File: src/rtl/clk_div_multi_pkg.sv
// Shared types and constants for the multi-channel clock divider.
// Config fields are carried at their widest supported width; narrower
// top-level ports are zero-extended into this struct.
package clk_div_multi_pkg;

  localparam int P_CH_DEF        = 2;
  localparam int P_PSEL_BITS_DEF = 3;
  localparam int P_CNT_BITS_DEF  = 8;

  // Widest supported field widths (P_PSEL_BITS <= 4, P_CNT_BITS <= 16).
  localparam int PSEL_W_MAX = 4;
  localparam int CNT_W_MAX  = 16;

  typedef struct packed {
    logic [PSEL_W_MAX-1:0] pre_sel;
    logic [CNT_W_MAX-1:0]  div;
    logic [CNT_W_MAX-1:0]  high;
    logic                  en;
  } ch_cfg_t;

  // Channel-select width: ceil(log2(n)), never less than one bit.
  function automatic int ch_w(input int n);
    return (n > 1) ? $clog2(n) : 1;
  endfunction

endpackage

File: src/rtl/clk_div_chan.sv
// One divider channel: active/shadow config, period counter, pending flag
// and registered clk_out / period_tick. Taps the shared prescaler count.
module clk_div_chan
  import clk_div_multi_pkg::*;
#(
  parameter int PRE_W = 7
) (
  input  logic             clk,
  input  logic             reset,
  input  logic [PRE_W-1:0] pre_cnt_i,
  input  logic             wr_i,
  input  ch_cfg_t          wr_cfg_i,
  output logic             clk_out_o,
  output logic             period_tick_o,
  output logic             cfg_pending_o
);

  localparam int PW1 = PRE_W + 1;

  ch_cfg_t              act_q, act_d;
  ch_cfg_t              shd_q, shd_d;
  logic                 pend_q, pend_d;
  logic [CNT_W_MAX-1:0] cnt_q, cnt_d;
  logic                 out_q, out_d;
  logic                 tick_q, tick_d;

  logic [PW1-1:0]       one_sh;
  logic [PRE_W-1:0]     mask;
  logic                 ptick;
  logic                 boundary;
  logic                 commit;
  ch_cfg_t              nxt;
  logic [CNT_W_MAX-1:0] nxt_cnt;

  // Tick decode, boundary/commit detection and next-state for all registers.
  always_comb begin
    one_sh   = PW1'(1) << act_q.pre_sel;
    mask     = PRE_W'(one_sh - PW1'(1));
    ptick    = (pre_cnt_i & mask) == mask;
    boundary = act_q.en & ptick & (cnt_q == act_q.div);
    // A disabled channel has no period to finish, so its shadow lands at once.
    commit   = pend_q & (boundary | ~act_q.en);
    nxt      = commit ? shd_q : act_q;
    nxt_cnt  = (boundary | commit) ? '0 : cnt_q + CNT_W_MAX'(1);

    act_d  = nxt;
    shd_d  = wr_i ? wr_cfg_i : shd_q;
    // wr_i is only possible while pend_q is clear, so it never races commit.
    pend_d = wr_i | (pend_q & ~commit);
    cnt_d  = cnt_q;
    out_d  = out_q;
    tick_d = 1'b0;
    // Registers move on a prescale tick of a running channel, or on a commit
    // (which also starts slot 0 of a freshly enabled channel immediately).
    if (commit | (act_q.en & ptick)) begin
      cnt_d  = nxt.en ? nxt_cnt : '0;
      out_d  = nxt.en & (nxt_cnt < nxt.high);
      tick_d = (commit | boundary) & nxt.en;
    end
  end

  // Channel state registers.
  always_ff @(posedge clk or posedge reset) begin
    if (reset) begin
      act_q  <= '0;
      shd_q  <= '0;
      pend_q <= 1'b0;
      cnt_q  <= '0;
      out_q  <= 1'b0;
      tick_q <= 1'b0;
    end else begin
      act_q  <= act_d;
      shd_q  <= shd_d;
      pend_q <= pend_d;
      cnt_q  <= cnt_d;
      out_q  <= out_d;
      tick_q <= tick_d;
    end
  end

  assign clk_out_o     = out_q;
  assign period_tick_o = tick_q;
  assign cfg_pending_o = pend_q;

endmodule

File: src/rtl/clk_div_multi.sv
// Multi-channel programmable clock generator: shared free-running
// power-of-two prescaler, per-channel dividers with shadowed config that
// commits only at period boundaries.
module clk_div_multi
  import clk_div_multi_pkg::*;
#(
  parameter  int P_CH        = P_CH_DEF,
  parameter  int P_PSEL_BITS = P_PSEL_BITS_DEF,
  parameter  int P_CNT_BITS  = P_CNT_BITS_DEF,
  localparam int CH_W        = ch_w(P_CH)
) (
  input  logic                   clk,
  input  logic                   reset,
  input  logic                   cfg_valid,
  output logic                   cfg_ready,
  input  logic [CH_W-1:0]        cfg_ch,
  input  logic [P_PSEL_BITS-1:0] cfg_pre_sel,
  input  logic [P_CNT_BITS-1:0]  cfg_div,
  input  logic [P_CNT_BITS-1:0]  cfg_high,
  input  logic                   cfg_en,
  output logic [P_CH-1:0]        clk_out,
  output logic [P_CH-1:0]        period_tick,
  output logic [P_CH-1:0]        cfg_pending
);

  localparam int PRE_W = (1 << P_PSEL_BITS) - 1;
  localparam int CH_N  = 1 << CH_W;

  logic [PRE_W-1:0] pre_cnt_q, pre_cnt_d;
  logic [CH_N-1:0]  pend_pad;
  logic             acc;
  logic [P_CH-1:0]  wr;
  ch_cfg_t          wr_cfg;

  // Prescaler just wraps; every channel taps its own low-bit window.
  always_comb pre_cnt_d = pre_cnt_q + PRE_W'(1);

  // Prescaler register.
  always_ff @(posedge clk or posedge reset) begin
    if (reset) pre_cnt_q <= '0;
    else       pre_cnt_q <= pre_cnt_d;
  end

  // Ready mux and channel decode; out-of-range channels read as never
  // pending, so such writes are accepted and dropped.
  always_comb begin
    pend_pad       = CH_N'(cfg_pending);
    cfg_ready      = ~pend_pad[cfg_ch];
    acc            = cfg_valid & cfg_ready;
    wr_cfg.pre_sel = PSEL_W_MAX'(cfg_pre_sel);
    wr_cfg.div     = CNT_W_MAX'(cfg_div);
    wr_cfg.high    = CNT_W_MAX'(cfg_high);
    wr_cfg.en      = cfg_en;
    wr             = '0;
    for (int c = 0; c < P_CH; c++) wr[c] = acc & (cfg_ch == CH_W'(c));
  end

  for (genvar g = 0; g < P_CH; g++) begin : g_ch
    clk_div_chan #(.PRE_W(PRE_W)) u_chan (
      .clk          (clk),
      .reset        (reset),
      .pre_cnt_i    (pre_cnt_q),
      .wr_i         (wr[g]),
      .wr_cfg_i     (wr_cfg),
      .clk_out_o    (clk_out[g]),
      .period_tick_o(period_tick[g]),
      .cfg_pending_o(cfg_pending[g])
    );
  end

endmodule
File: config.mk
export PLATFORM = asap7
export DESIGN_NAME = clk_div_multi
export DESIGN_NICKNAME = d
export VERILOG_FILES = /design/src/rtl/clk_div_multi_pkg.sv /design/src/rtl/clk_div_chan.sv /design/src/rtl/clk_div_multi.sv
export SDC_FILE = /design/constraint.sdc
export NUM_CORES = 1
export LEC_CHECK = 0
export BUFFER_PORTS_ARGS = -buffer_cell BUFx2_ASAP7_75t_R
export CAP_MARGIN = 0
export CORE_MARGIN = 1
export CORE_UTILIZATION = 60
export CORNER = BC
export CTS_CLUSTER_SIZE = 30
export DETAILED_ROUTE_END_ITERATION = 10
export HOLD_SLACK_MARGIN = 8.0
export PLACE_DENSITY = 0.9
export SLEW_MARGIN = 20
export SYNTH_ARGS = -nofsm -noshare
export SYNTH_HDL_FRONTEND = slang
export SYNTH_SLANG_ARGS = --single-unit
File: constraint.sdc
# times in ps, capacitances in fF
create_clock -name clk -period 465 [get_ports clk]
set_input_delay 46.5 -clock clk [delete_from_list [all_inputs] [get_ports clk]]
set_output_delay 46.5 -clock clk [all_outputs]
set_load 5 [all_outputs]
==> run summary <==
Power Dens Cells -> 14000 nW/um^2
Achievable Freq -> 2.71 GHz
Ports -> 31
Outcome -> completed
Worst skew pair latency -> 64 ps
CTS H-Tree Depth -> 4
Via count -> 8595
Synth area leader -> DFFASRHQNx1
M4 Track Usage GR -> 2.72%
Seq/Total Area, Yosys -> 44.4%
Gate Count Post-Synth -> 802
Vias in the first global route -> 7487
# port buffers -> 30
Worst-case clock buffer depth -> 2
Die span in x -> 16.2 um
Initial Util -> 60.9%
Final nets -> 999
# clock sinks -> 141
Placed cell areas -> 129 sq um
Largest net degree at the start of global routing -> 63
Core ar. -> 198 sq um
Worst-path clk slew -> 13 ps
Max cap viols -> 0
Most frequent cells after synthesis -> DFFASRHQNx1, AO21x1, NAND2x1
Warnings from Yosys -> 1
RSZ-0062 raised after global routing -> no
Critical path class -> reg2reg
Antenna Nets Post-Route -> 0
GRT M2 Usage -> 27.9%
Routing usage on M3 -> 21.9%
Leakage -> 70.4 nW
Post-CTS setup buffer count -> 0
Chip height -> 16.2 um
Share of layout cells above drive strength 1 -> 27.7%
Syn avg cell area -> 0.150 sq um
Most common cell in the netlist -> DFFASRHQNx1
CP Launch Type -> register
#FFs+latches synth -> 141
Hold Violations, Final -> 0
Die footprint -> 262 sq um
Slew @ Worst Pin -> 214 ps
Final wirelength -> 2390 um
Min cycle time layout -> 368 ps
FFs w/ async S/R, synth -> 100%
GPL Wtd Cong -> 0.602
Arr. time, crit path -> 423 ps
Initial DRC Count -> 372
Grt total ovfl -> 0
Main synth FF type -> DFFASRHQNx1
Top area cells in the synthesized netlist -> DFFASRHQNx1, OA21x2, AO21x1
Crit end category -> register
CTS buffer count -> 17
Site Rows -> 52
Max-slew violations -> 0
Final worst-path cycle share -> 79.2%
Final Cell Area -> 136 sq um
WHS -> 8.63 ps
DP HPWL -> 1650 um
Final setup fails -> 0
Top fanout value on the critical path -> 8
Total track usage -> 11.1%
DR DRC count -> 0
# diodes -> 0
Avg Vias per Cell -> 7.87
1st-pass router iterations -> 6
Layout Skew -> 5.80 ps
Avg WL per Cell -> 2.19 um
Max VDD drop -> 0.00415 V
HP Class -> in2async
Critical path required time -> 520 ps
Fin Setup TNS -> 0 ps
CTS tree -> done
Final Power -> 1.91 mW
Root Buffer -> BUFx4
First-pass GRT wire length -> 3790 um
Yosys cell types -> 47
GRT busiest layer -> M2
Synth top area share -> 44.4%
Slew margin rel. -> 33.3%
Mapped Area -> 121 sq um
P&R area growth vs syn -> 12.8%
layout make-up:
type / count / area [sq um]
Clock buffer: 22 / 4.16
Clock inverter: 10 / 1.12
Fill cell: 873 / 62.0
Inverter: 50 / 2.22
Multi-Input combinational cell: 561 / 61.0
Sequential cell: 141 / 53.5
Tap cell: 104 / 3.03
Tie cell: 141 / 6.17
Timing Repair Buffer: 63 / 4.77
routing by layer:
layer  share of wire [%]  vias up  wire, um
M5                   1.9        2        46
M2                    34     4781       810
M7                     0        -         0
M4                    14       50       332
M3                    50      714      1200
M1                     -     3048         -
M6                     0        0         0
metrics by stage:
| step | worst slack (ps) | instances | utilization, % |
|---|---|---|---|
| 3_5_place_dp | 104 | 1035 | 65.1 |
| 4_1_cts | 99.0 | 1087 | 68.5 |
| 2_1_floorplan | 127 | 942 | - |
| 5_1_grt | 88.0 | 1092 | 68.7 |
| 6_report | 96.6 | 1092 | 68.7 |
| 3_3_place_gp | 110 | 1035 | 65.1 |
placed cells by master (no fill, tap or decap), drive strengths merged, types with 5 or more instances in the layout:
master and count:
AND2 31, AND3 43, AND4 23, AND5 8, AO21 65, AO211 7
AO221 13, AO32 5, AOI21 30, AOI211 5, BUF 85, DFFASRHQN 141
INV 59, NAND2 63, NAND3 12, NOR2 26, OA21 62, OAI21 14
OAI22 13, OR2 21, OR3 41, OR4 8, OR5 7, TIEHI 141
XNOR2 29, XOR2 12
report_power, final:
group / total (mW) / switching [mW] / internal [mW]
registers: 0.749 / 0.130 / 0.619
clock network: 0.459 / 0.199 / 0.261
logic: 0.697 / 0.333 / 0.364
path summary, 6_finish.rpt:
kind                                                      start                                      to  slack [ps]  cells past startpoint
hold / removal                                            reset    g_ch[1].u_chan.shd_q[35]$_DFFE_PP0P_           9                      2
setup / recovery            g_ch[1].u_chan.cnt_q[0]$_DFFE_PP0P_    g_ch[1].u_chan.clk_out_o$_DFFE_PP0P_          97                     10
setup reg to reg            g_ch[1].u_chan.cnt_q[0]$_DFFE_PP0P_    g_ch[1].u_chan.clk_out_o$_DFFE_PP0P_          97                     10
hold reg to reg            g_ch[1].u_chan.shd_q[24]$_DFFE_PP0P_    g_ch[1].u_chan.act_q[24]$_DFFE_PP0P_          38                      1
min in group clk                                      cfg_valid  g_ch[0].u_chan.cfg_pending_o$_DFF_PP0_          11                      2
max in group asynchronous                                 reset    g_ch[0].u_chan.act_q[17]$_DFFE_PP0P_         348                      3
flip-flops by register name (all words and copies together), names as in the netlist:
signal / cells
pre_cnt_q: 7
g_ch.u_chan.clk_out_o: 2
g_ch.u_chan.cfg_pending_o: 2
g_ch.u_chan.period_tick_o: 2
g_ch.u_chan.shd_q: 40
g_ch.u_chan.act_q: 56
g_ch.u_chan.cnt_q: 32
cell families (layout without fill, tap and decap cells):
logic type	count (synthesis)	in the layout	share of synthesized area [%]
AND/OR/NAND/NOR	286	286	22.5
adder cells (fa/ha/maj)	2	2	0.218
flip-flops	141	141	44.4
buffers and inverters	99	145	5.02
XOR/XNOR	41	41	5.47
AO/OA/AOI/OAI	232	232	22.4
other	1	141	0.0363
critical path, stage by stage (launching register included):
cell and delay, ps:
DFFASRHQNx1 63, OR5x2 51, OR5x1 55, OR5x1 41, XOR2x2 26, AND3x2 27
OAI22x1 12, AOI221x1 20, AND4x2 30, AOI21x1 8, AO221x2 25
what timing repair did:
action,in CTS,in global routing
hold buffers,20,5
gates resized for setup,0,0
hold endpoints to repair,39,6
setup endpoints to repair,0,0
No activity file was read; power rests on OpenSTA's default activity.
